===== src/rtl/rv_axi_read_responder_if.sv =====
// AXI4 read-address and read-data channel bundles used by the read responder.
// Modport "in" is the receiving (slave) side of a channel, "out" the sending side.
interface rv_axi_ar_intf #(
  parameter int ADDR_WIDTH = 32,
  parameter int USER_WIDTH = 1,
  parameter int ID_WIDTH   = 1
);
  logic                  valid;
  logic                  ready;
  logic [ID_WIDTH-1:0]   id;
  logic [ADDR_WIDTH-1:0] addr;
  logic [7:0]            len;
  logic [2:0]            size;
  logic [1:0]            burst;
  logic                  lock;
  logic [3:0]            cache;
  logic [2:0]            prot;
  logic [3:0]            qos;
  logic [USER_WIDTH-1:0] user;

  modport in  (input valid, id, addr, len, size, burst, lock, cache, prot, qos, user,
               output ready);
  modport out (output valid, id, addr, len, size, burst, lock, cache, prot, qos, user,
               input ready);
endinterface

interface rv_axi_r_intf #(
  parameter int DATA_WIDTH = 32,
  parameter int ID_WIDTH   = 1
);
  logic                  valid;
  logic                  ready;
  logic [ID_WIDTH-1:0]   id;
  logic [DATA_WIDTH-1:0] data;
  logic [1:0]            resp;
  logic                  last;

  modport out (output valid, id, data, resp, last, input ready);
  modport in  (input valid, id, data, resp, last, output ready);
endinterface


===== src/rtl/rv_axi_read_responder.sv =====
// AXI4 read responder: serves one FIXED/INCR/WRAP burst at a time from a
// single-port synchronous memory with 1-cycle read latency.
module rv_axi_read_responder #(
  parameter  int ADDR_WIDTH = 32,
  parameter  int DATA_WIDTH = 32,
  parameter  int ID_WIDTH   = 1,
  parameter  int MEM_WORDS  = 1024,
  localparam int MEM_AW     = $clog2(MEM_WORDS)
) (
  input  logic                  clk,
  input  logic                  rst,
  rv_axi_ar_intf.in             ar,
  rv_axi_r_intf.out             r,
  output logic                  mem_read_enable,
  output logic [MEM_AW-1:0]     mem_read_addr,
  input  logic [DATA_WIDTH-1:0] mem_read_data
);

  localparam int BYTES = DATA_WIDTH / 8;
  localparam int SZ    = $clog2(BYTES);
  localparam int WA    = ADDR_WIDTH - SZ;

  localparam logic [1:0] BURST_FIXED = 2'd0;
  localparam logic [1:0] BURST_WRAP  = 2'd2;
  localparam logic [1:0] BURST_UNDEF = 2'd3;
  localparam logic [1:0] RESP_OKAY   = 2'd0;
  localparam logic [1:0] RESP_SLVERR = 2'd2;
  localparam logic [1:0] RESP_DECERR = 2'd3;

  typedef enum logic {IDLE, BURST} state_t;

  state_t                  state, state_nx;
  logic                    arready_p0;
  logic [8:0]              cnt_p0;
  logic [ID_WIDTH-1:0]     id_p0;
  logic [7:0]              len_p0;
  logic [1:0]              burst_p0;
  logic [ADDR_WIDTH-1:0]   addr_p0;
  logic                    slv_p0;
  logic                    issue_p0;
  logic                    ar_hs;
  logic                    ar_bad;
  logic [WA-1:0]           word_p0;
  logic [1:0]              resp_p0;

  logic                    vld_p1;
  logic                    last_p1;
  logic [1:0]              resp_p1;
  logic [ID_WIDTH-1:0]     id_p1;
  logic                    err_p1;

  logic                    unused_ar;

  function automatic logic [ADDR_WIDTH-1:0] next_addr(
    input logic [ADDR_WIDTH-1:0] a,
    input logic [1:0]            burst,
    input logic [7:0]            len
  );
    logic [ADDR_WIDTH-1:0] inc;
    logic [ADDR_WIDTH-1:0] mask;
    inc  = a + ADDR_WIDTH'(BYTES);
    mask = ((ADDR_WIDTH'(len) + ADDR_WIDTH'(1)) << SZ) - ADDR_WIDTH'(1);
    case (burst)
      BURST_FIXED: next_addr = a;
      BURST_WRAP:  next_addr = (a & ~mask) | (inc & mask);
      default:     next_addr = inc;
    endcase
  endfunction

  assign unused_ar = ^{ar.lock, ar.cache, ar.prot, ar.qos, ar.user};

  assign ar_hs    = ar.valid && arready_p0;
  assign ar.ready = arready_p0;

  // Any of these poisons the whole burst; WRAP only needs transfer-size alignment.
  assign ar_bad = (ar.size != 3'(SZ)) ||
                  (ar.burst == BURST_UNDEF) ||
                  ((ar.burst == BURST_WRAP) &&
                   !((ar.len == 8'd1) || (ar.len == 8'd3) ||
                     (ar.len == 8'd7) || (ar.len == 8'd15))) ||
                  ((ar.burst == BURST_WRAP) &&
                   ((ar.addr & ADDR_WIDTH'(BYTES - 1)) != '0));

  assign word_p0 = addr_p0[ADDR_WIDTH-1:SZ];
  assign resp_p0 = slv_p0                   ? RESP_SLVERR :
                   (word_p0 >= WA'(MEM_WORDS)) ? RESP_DECERR : RESP_OKAY;

  always_comb begin
    state_nx = state;
    issue_p0 = 1'b0;
    case (state)
      IDLE: begin
        if (ar_hs) state_nx = BURST;
      end
      BURST: begin
        issue_p0 = (cnt_p0 <= {1'b0, len_p0}) && (!vld_p1 || r.ready);
        if (vld_p1 && r.ready && last_p1) state_nx = IDLE;
      end
      default: state_nx = IDLE;
    endcase
  end

  assign mem_read_enable = issue_p0 && (resp_p0 == RESP_OKAY);
  assign mem_read_addr   = word_p0[MEM_AW-1:0];

  // p0: request capture and beat issue
  always_ff @(posedge clk or posedge rst) begin
    if (rst) begin
      state      <= IDLE;
      arready_p0 <= 1'b0;
      cnt_p0     <= '0;
    end else begin
      state      <= state_nx;
      arready_p0 <= (state_nx == IDLE);
      if (ar_hs)         cnt_p0 <= '0;
      else if (issue_p0) cnt_p0 <= cnt_p0 + 9'd1;
    end
  end

  always_ff @(posedge clk) begin
    if (ar_hs) begin
      id_p0    <= ar.id;
      len_p0   <= ar.len;
      burst_p0 <= ar.burst;
      addr_p0  <= ar.addr;
      slv_p0   <= ar_bad;
    end else if (issue_p0) begin
      addr_p0  <= next_addr(addr_p0, burst_p0, len_p0);
    end
  end

  // p1: R channel output register; data comes straight from the memory,
  // which holds its output while no read is issued.
  always_ff @(posedge clk or posedge rst) begin
    if (rst) begin
      vld_p1  <= 1'b0;
      last_p1 <= 1'b0;
      resp_p1 <= RESP_OKAY;
      id_p1   <= '0;
      err_p1  <= 1'b0;
    end else if (issue_p0) begin
      vld_p1  <= 1'b1;
      last_p1 <= (cnt_p0 == {1'b0, len_p0});
      resp_p1 <= resp_p0;
      id_p1   <= id_p0;
      err_p1  <= (resp_p0 != RESP_OKAY);
    end else if (r.ready) begin
      vld_p1  <= 1'b0;
    end
  end

  assign r.valid = vld_p1;
  assign r.last  = last_p1;
  assign r.resp  = resp_p1;
  assign r.id    = id_p1;
  assign r.data  = err_p1 ? '0 : mem_read_data;

endmodule


===== src/flat_wrapper.sv =====
// flat-port wrapper written by rule: the top's interface ports become plain ports
module rv_axi_read_responder_flat 
#(
  parameter  int ADDR_WIDTH = 32,
  parameter  int DATA_WIDTH = 32,
  parameter  int ID_WIDTH   = 1,
  parameter  int MEM_WORDS  = 1024,
  localparam int MEM_AW     = $clog2(MEM_WORDS)
)
  (clk, rst, mem_read_enable, mem_read_addr, mem_read_data, ar_valid, ar_id, ar_addr, ar_len, ar_size, ar_burst, ar_lock, ar_cache, ar_prot, ar_qos, ar_user, ar_ready, r_valid, r_id, r_data, r_resp, r_last, r_ready);
  rv_axi_ar_intf #(.ADDR_WIDTH(ADDR_WIDTH), .ID_WIDTH(ID_WIDTH)) ar_i ();
  rv_axi_r_intf #(.DATA_WIDTH(DATA_WIDTH), .ID_WIDTH(ID_WIDTH)) r_i ();
  input  logic clk;
  input  logic rst;
  output logic mem_read_enable;
  output logic [MEM_AW-1:0] mem_read_addr;
  input  logic [DATA_WIDTH-1:0] mem_read_data;
  input wire logic [$bits(ar_i.valid)-1:0] ar_valid;
  input wire logic [$bits(ar_i.id)-1:0] ar_id;
  input wire logic [$bits(ar_i.addr)-1:0] ar_addr;
  input wire logic [$bits(ar_i.len)-1:0] ar_len;
  input wire logic [$bits(ar_i.size)-1:0] ar_size;
  input wire logic [$bits(ar_i.burst)-1:0] ar_burst;
  input wire logic [$bits(ar_i.lock)-1:0] ar_lock;
  input wire logic [$bits(ar_i.cache)-1:0] ar_cache;
  input wire logic [$bits(ar_i.prot)-1:0] ar_prot;
  input wire logic [$bits(ar_i.qos)-1:0] ar_qos;
  input wire logic [$bits(ar_i.user)-1:0] ar_user;
  output wire logic [$bits(ar_i.ready)-1:0] ar_ready;
  output wire logic [$bits(r_i.valid)-1:0] r_valid;
  output wire logic [$bits(r_i.id)-1:0] r_id;
  output wire logic [$bits(r_i.data)-1:0] r_data;
  output wire logic [$bits(r_i.resp)-1:0] r_resp;
  output wire logic [$bits(r_i.last)-1:0] r_last;
  input wire logic [$bits(r_i.ready)-1:0] r_ready;
  assign ar_i.valid = ar_valid;
  assign ar_i.id = ar_id;
  assign ar_i.addr = ar_addr;
  assign ar_i.len = ar_len;
  assign ar_i.size = ar_size;
  assign ar_i.burst = ar_burst;
  assign ar_i.lock = ar_lock;
  assign ar_i.cache = ar_cache;
  assign ar_i.prot = ar_prot;
  assign ar_i.qos = ar_qos;
  assign ar_i.user = ar_user;
  assign ar_ready = ar_i.ready;
  assign r_valid = r_i.valid;
  assign r_id = r_i.id;
  assign r_data = r_i.data;
  assign r_resp = r_i.resp;
  assign r_last = r_i.last;
  assign r_i.ready = r_ready;
  rv_axi_read_responder #(.ADDR_WIDTH(ADDR_WIDTH), .DATA_WIDTH(DATA_WIDTH), .ID_WIDTH(ID_WIDTH), .MEM_WORDS(MEM_WORDS)) u_core (.clk(clk), .rst(rst), .ar(ar_i), .r(r_i), .mem_read_enable(mem_read_enable), .mem_read_addr(mem_read_addr), .mem_read_data(mem_read_data));
endmodule

===== config.mk =====
export PLATFORM = ihp-sg13g2
export DESIGN_NAME = rv_axi_read_responder_flat
export DESIGN_NICKNAME = d
export VERILOG_FILES = /design/src/rtl/rv_axi_read_responder_if.sv /design/src/rtl/rv_axi_read_responder.sv /design/src/flat_wrapper.sv
export SDC_FILE = /design/constraint.sdc
export NUM_CORES = 1
export LEC_CHECK = 0
export CAP_MARGIN = 25
export CORE_ASPECT_RATIO = 0.6
export CORE_MARGIN = 18
export CORE_UTILIZATION = 55
export DETAILED_ROUTE_END_ITERATION = 7
export DONT_BUFFER_PORTS = 1
export GPL_TIMING_DRIVEN = 1
export PLACE_DENSITY = 0.81
export RECOVER_POWER = 100
export SLEW_MARGIN = 15
export SYNTH_ARGS = -nofsm -noshare
export SYNTH_HDL_FRONTEND = slang
export SYNTH_SLANG_ARGS = --single-unit

===== constraint.sdc =====
create_clock -name clk -period 1.48 [get_ports clk]
set_input_delay 0.444 -clock clk [delete_from_list [all_inputs] [get_ports clk]]
set_output_delay 0.444 -clock clk [all_outputs]
set_load 0.01 [all_outputs]

==> impl_metrics.ini, run 1 <==
[outcome]
outcome = finished, violations left
failed_checks = max-fanout violations, negative setup slack

[critical_path]
crit_required_ns = 1.04
timing.critical_path.arrival_ns = 1.51
cp_max_fanout = 3
reg2reg_from = u_core.cnt_p0[5]$_DFFE_PP0P_
startpoint_type = flip-flop
cp-startpoint = u_core.cnt_p0[5]$_DFFE_PP0P_
critPathCaptureType = output port
criticalPathCategory = flip-flop to output port

[power_and_ir_drop]
vdd_ir_max_uv = 38240
power.leakage_nw = 303.3
power.density_nw_per_um2 = 971.5

[drt]
route.detailed.vias_per_inst = 6.623
dr.first_iter.drc_count = 436
drt-wirelength-per-cell_um = 30.41
dr_wl_metal3_mm = 8.580
drc_errors = 0
route.vias.total = 4232
route.layer.metal2.wl_mm = 8.857
finalWirelength_mm = 19.43
detail-route-antenna-nets = 0
drt_pass1_iterations = 5
metal4_layer_wire_length_in_the_routed_design_mm = 1.867

[place]
place_worst_setup_slack_ns = -0.08452
gpl.final_weighted_congestion = 0.6156
placement.io_buffers = 0
dp_hpwl_mm = 14.08
dp_cells = 591

[clock_network]
clock_buffer_depth = 2
worst_skew_pair.late_latency_ns = 0.30
cts.reportedPaths.clkPinSlew_ns = 0.03
holdBufCountCts = 0
clockRootBuffer = buf_8
cts.sink_count = 58
cts-htree-levels = 4
tritoncts.num_buffers = 17
tritoncts_clock_tree = done

[logic_synthesis]
synth_seq_cells = 58
ys.warnings.count = 1
synthesis.area_per_instance_um2 = 14.27
synthDominantAreaCellType = dfrbpq_1
post_synth_instance_area_um2 = 7080
synth_cell_type_count = 34
synth-seq-area-share_pct = 40.14
yosys_most_used_dff = dfrbpq_1
post-synth-top-area-fraction_pct = 40.14
post_synth_inst_count = 496
synth.top_cells.by_area = dfrbpq_1 40%, nand3_1 6.2%, o21ai_1 5.5%

[job]
maxCapViolCount = 0

[timing]
clock_skew_ns = 0.01278
fanout_violations = 1
timing_worst_slew_pin_value_ns = 0.3060
final_worst_path_period_need_ns = 1.952
layout_setup_ws_ns = -0.4725
grt_setup_unrepaired = true
max_slew_margin_pct = 87.80
setup_violations = 39
achievable-frequency_mhz = 512.2
layout_worst_path_cycle_share_pct = 131.9
slew_violations = 0
worst_hold_slack_ns = 0.2690
hold_violations = 0

[cells_and_area]
drive_above_1_share_pct = 11.42
postLayoutCoreUtil_pct = 70.29
finalNetCount = 730
instances_no_fill = 639
fillCellCount = 577
antennaDiodeCount = 0
synthToLayoutAreaGrowth_pct = 25.96

[global_route]
global_route_wire_length_before_repair_mm = 28.69
grt_overflow = 0
antenna_violations_before_repair = 0
vias_in_the_first_global_route = 4063
grt_max_degree = 17
global_route.usage.total_pct = 11.26

[min_path]
timing.hold.worst.class = primary input to flip-flop
worst_hold_startpoint = ar_len[7]

[floorplanning]
initial_core_utilization_pct = 55.81
rows = 23
floorplan_core_area_um2 = 12690
die-height_um = 123.9
tap_cells = 0
io_pins = 144
die-area_um2 = 22610
x_dimension_of_the_die_um = 182.5
==> stage by stage <==
stage / cell area, um^2 / total power [mW] / setup TNS, ns
2_1_floorplan: 7401 / 5.125 / -0.00007794
3_3_place_gp: 7829 / 5.840 / -0.4272
3_5_place_dp: 7829 / 6.002 / -1.339
4_1_cts: 8771 / 8.349 / -0.5635
5_1_grt: 8918 / 9.101 / -7.902
6_report: 8918 / 8.664 / -4.219
==> kinds of logic (layout without fill, tap and decap cells) <==
kind of cell              count (synthesis)  count (layout)  share of synthesized area [%]
other                                     1              42                         0.1025
xor gates and xnor gates                  7               7                          1.435
DFF                                      58              58                          40.14
buffers and inverters                    61             163                          7.125
AOI/OAI and AO/OA                        67              67                          8.913
and+or+nand+nor                         290             290                          39.19
muxes                                    12              12                          3.101
==> routing by layer <==
metal / share of wire [%] / up-vias / track usage [%]
Metal4: 9.6 / 18 / 0.9438
Metal3: 44 / 279 / 17.72
Metal5: 0.65 / - / 0
Metal2: 46 / 1910 / 27.71
Metal1: - / 2025 / -
==> cell usage after synthesis, types with 3 or more instances <==
library cell / number
dfrbpq_1: 58
nand3_1: 48
o21ai_1: 43
nor2b_1: 40
nand2_1: 38
buf_1: 37
and2_1: 35
nor2_1: 24
or4_1: 22
nand2b_1: 20
nand4_1: 17
inv_1: 13
a21oi_1: 12
nor3_1: 12
nor4_1: 12
a22oi_1: 11
mux2_1: 11
nand3b_1: 5
xnor2_1: 5
and3_1: 4
buf_2: 4
buf_4: 4
and4_1: 3
buf_8: 3
or2_1: 3
==> critical path, stage by stage, from the launching register on <==
cell and delay [ns]:
dfrbpq_2 0.20, xor2_1 0.12, nor4_2 0.22, nand4_1 0.14, buf_2 0.11, nand2b_2 0.11
buf_2 0.08, nand3_1 0.05, and3_2 0.18
==> repair_timing <==
action,CTS,global route
hold endpoints to repair,0,0
pin swaps,4,23
setup buffers,22,9
endpoints found under the setup margin,28,52
gates resized for setup,12,30
==> report_power, final <==
| part | switching [mW] | total [mW] | internal, mW |
|---|---|---|---|
| Sequential | 0.303 | 3.18 | 2.88 |
| Combinational | 1.75 | 3.23 | 1.47 |
| Clock | 0.627 | 2.25 | 1.63 |
==> worst paths after layout <==
kind	to	depth (start not counted)	slack, ns
min reg2reg	u_core.r.id$_DFFE_PP0P_	1	0.33
min	u_core.len_p0[7]$_DFFE_PP_	2	0.27
min in group asynchronous	u_core.r.resp[0]$_DFFE_PP0P_	1	0.41
max reg2reg	u_core.r.last$_DFFE_PP0P_	18	-0.42
max	mem_read_enable	8	-0.47
max in group asynchronous	u_core.cnt_p0[7]$_DFFE_PP0P_	2	0.77
==> sequential cells by signal (all words and copies together), names as in the netlist <==
register / flops
u_core.err_p1: 1
u_core.r.valid: 1
u_core.id_p0: 1
u_core.r.id: 1
u_core.cnt_p0: 9
u_core.state: 1
u_core.r.resp: 1
u_core.r.last: 1
u_core.slv_p0: 1
u_core.len_p0: 8
u_core.burst_p0: 2
u_core.ar.ready: 1
u_core.addr_p0: 30
==> cell type report <==
class | count | area, um^2 | area share (%)
Timing Repair Buffer | 127 | 1092 | 12.25
Sequential cell | 58 | 2858 | 32.04
Multi-Input combinational cell | 376 | 3810 | 42.73
Clock buffer | 17 | 749.3 | 8.403
Inverter | 13 | 70.76 | 0.7935
Clock inverter | 6 | 32.66 | 0.3662
Tie cell | 42 | 304.8 | 3.418
==> layout by cell type (no fill, tap or decap), types with 5 or more instances in the layout <==
| cell type | count |
|---|---|
| buf_2 | 12 |
| or4_1 | 22 |
| buf_4 | 7 |
| nor2b_1 | 36 |
| dfrbpq_1 | 49 |
| dfrbpq_2 | 9 |
| nor2_1 | 23 |
| inv_1 | 19 |
| a22oi_1 | 11 |
| a21oi_1 | 10 |
| nand3_1 | 48 |
| nor3_1 | 9 |
| nand2b_1 | 19 |
| nand2_1 | 37 |
| nor4_1 | 10 |
| mux2_1 | 11 |
| xnor2_1 | 5 |
| buf_1 | 102 |
| and2_1 | 35 |
| buf_16 | 16 |
| o21ai_1 | 43 |
| tiehi | 42 |
| buf_8 | 7 |
| nand4_1 | 17 |
| nand3b_1 | 5 |
Note: power is estimated with default switching activity, not from simulation.
==> run 2, diff against run 1 <==
Settings changed: CTS_BUF_LIST set to sg13g2_buf_4.
==> impl_metrics.ini, run 2 (synthesis results as in run 1) <==
[drt]
metal4_layer_wire_length_in_the_routed_design_mm = 1.370
dr_wl_metal3_mm = 8.554
route.detailed.vias_per_inst = 6.521
drt_pass1_iterations = 5
drc_errors = 0
drt-wirelength-per-cell_um = 29.51
dr.first_iter.drc_count = 361
detail-route-antenna-nets = 0
finalWirelength_mm = 18.74
route.vias.total = 4141
route.layer.metal2.wl_mm = 8.799

[critical_path]
startpoint_type = flip-flop
crit_required_ns = 1.04
cp_max_fanout = 3
criticalPathCategory = flip-flop to output port
timing.critical_path.arrival_ns = 1.50
critPathCaptureType = output port

[global_route]
global_route_wire_length_before_repair_mm = 27.92
grt_max_degree = 17
global_route.usage.total_pct = 10.90
vias_in_the_first_global_route = 3999
antenna_violations_before_repair = 0
grt_overflow = 0

[timing]
achievable-frequency_mhz = 513.6
timing_worst_slew_pin_value_ns = 0.3369
grt_setup_unrepaired = true
max_slew_margin_pct = 86.56
setup-tns-final_ns = -3.950
layout_setup_ws_ns = -0.4672
hold_violations = 0
fanout_violations = 1
slew_violations = 0
layout_worst_path_cycle_share_pct = 131.6
final_worst_path_period_need_ns = 1.947
setup_violations = 42
clock_skew_ns = 0.006583

[place]
dp_cells = 591
detailed_place.area_um2 = 7829
placement.io_buffers = 0
place_worst_setup_slack_ns = -0.08452
gpl.final_weighted_congestion = 0.6156
dp_hpwl_mm = 14.08

[power_and_ir_drop]
clockPowerShare_pct = 10.9
proportion_of_total_power_due_to_net_switching_pct = 32.47
vdd_ir_max_uv = 28170
total_switching_power_mw = 2.525
portion_of_total_power_attributed_to_sequential_cells_pct = 40.8
p_int_mw = 5.251
power.leakage_nw = 311.7
power.total_mw = 7.776
power.density_nw_per_um2 = 906.1
pwr-share-comb_pct = 48.3

[clock_network]
cts.reportedPaths.clkPinSlew_ns = 0.04
cts.sink_count = 58
cts-htree-levels = 4
clock_buffer_depth = 2
clockRootBuffer = buf_4
worst_skew_pair.late_latency_ns = 0.29
tritoncts.num_buffers = 17
tritoncts_clock_tree = done

[min_path]
timing.hold.worst.class = primary input to flip-flop

[floorplanning]
x_dimension_of_the_die_um = 182.5
initial_core_utilization_pct = 55.81
io_pins = 144
die-height_um = 123.9
rows = 23
tap_cells = 0
die-area_um2 = 22610
floorplan_core_area_um2 = 12690

[cells_and_area]
top_register = u_core.addr_p0
finalInstanceArea_um2 = 8582
finalNetCount = 726
drive_above_1_share_pct = 10.39
most_common_library_cell_in_the_layout_ignoring_fill_and_taps = buf_1
antennaDiodeCount = 0
fillCellCount = 605
largest_register_ff_count = 30
largest_registers = u_core.addr_p0 x30, u_core.cnt_p0 x9, u_core.len_p0 x8
most_frequent_cells_in_the_layout = 101 x buf_1, 52 x dfrbpq_1, 48 x nand3_1
synthToLayoutAreaGrowth_pct = 21.22
instances_no_fill = 635

[outcome]
outcome = finished, violations left
failed_checks = max-fanout violations, negative setup slack

[job]
maxCapViolCount = 0
[run 2: changes by cell type in the layout (fill, tap and decap cells not counted), moves of 2 or more]
| cell | before | now |
|---|---|---|
| nor2b_1 | 36 | 38 |
| buf_4 | 7 | 19 |
| buf_2 | 12 | 7 |
| nor2b_2 | 4 | 2 |
| dfrbpq_2 | 9 | 6 |
| dfrbpq_1 | 49 | 52 |
| buf_16 | 16 | 6 |
[run 2: per-stage QoR]
stage          hold WS (ns)  util, %
6_report             0.2676    67.65
5_1_grt              0.2222    67.65
2_1_floorplan        0.2861        -
3_3_place_gp         0.3023    61.71
3_5_place_dp         0.3167    61.71
4_1_cts              0.2507    65.57
[run 2: path summary, 6_finish.rpt]
check	start	end	slack (ns)	depth (start not counted)
setup / recovery	u_core.cnt_p0[6]$_DFFE_PP0P_	mem_read_enable	-0.47	8
hold / removal	ar_len[7]	u_core.len_p0[7]$_DFFE_PP_	0.27	2
setup reg to reg	u_core.cnt_p0[6]$_DFFE_PP0P_	u_core.r.last$_DFFE_PP0P_	-0.44	18
hold reg to reg	u_core.id_p0$_DFFE_PP_	u_core.r.id$_DFFE_PP0P_	0.34	1
max in group asynchronous	rst	u_core.ar.ready$_DFF_PP0_	0.80	2
min in group asynchronous	rst	u_core.r.id$_DFFE_PP0P_	0.38	1
[run 2: worst max-delay path, cell delays in order, from the launching register on]
cell      delay (ns)
dfrbpq_2        0.19
nor2b_2         0.09
buf_2           0.08
nor4_2          0.16
nand4_1         0.22
nand2b_2        0.17
buf_1           0.08
nand3_1         0.05
and3_2          0.16
[run 2: power groups by stage]
stage	Clock (mW)	Combinational (mW)	Sequential [mW]
finish	0.845	3.76	3.17
global route	0.928	4.05	3.22
CTS	0.846	2.94	3.17
detailed placement	0	2.82	3.18
global placement	0	2.68	3.16
floorplan	0	2.00	3.13
[run 2: cell type report]
type,instances,area (um^2),share of cell area (%)
tie,42,304.8,3.552
inverter,13,70.76,0.8245
multi-input combinational,376,3812,44.42
sequential,58,2852,33.23
timing repair buffer,123,1263,14.71
clock buffer,17,246.8,2.875
clock inverter,6,32.66,0.3805
[run 2: metal layers]
layer   vias to the layer above  global-route usage (%)  share of wire (%)
Metal1                     2004                       -                  -
Metal2                     1898                   26.33                 47
Metal3                      237                   17.69                 46
Metal4                        2                  0.7028                7.3
Metal5                        -                       0              0.064
[run 2: what timing repair did]
item	in CTS	in global routing
cloned	0	0
setup buffers	22	7
hold buffers	0	0
gates resized for setup	15	35
endpoints found under the setup margin	24	53
pin swaps	6	58
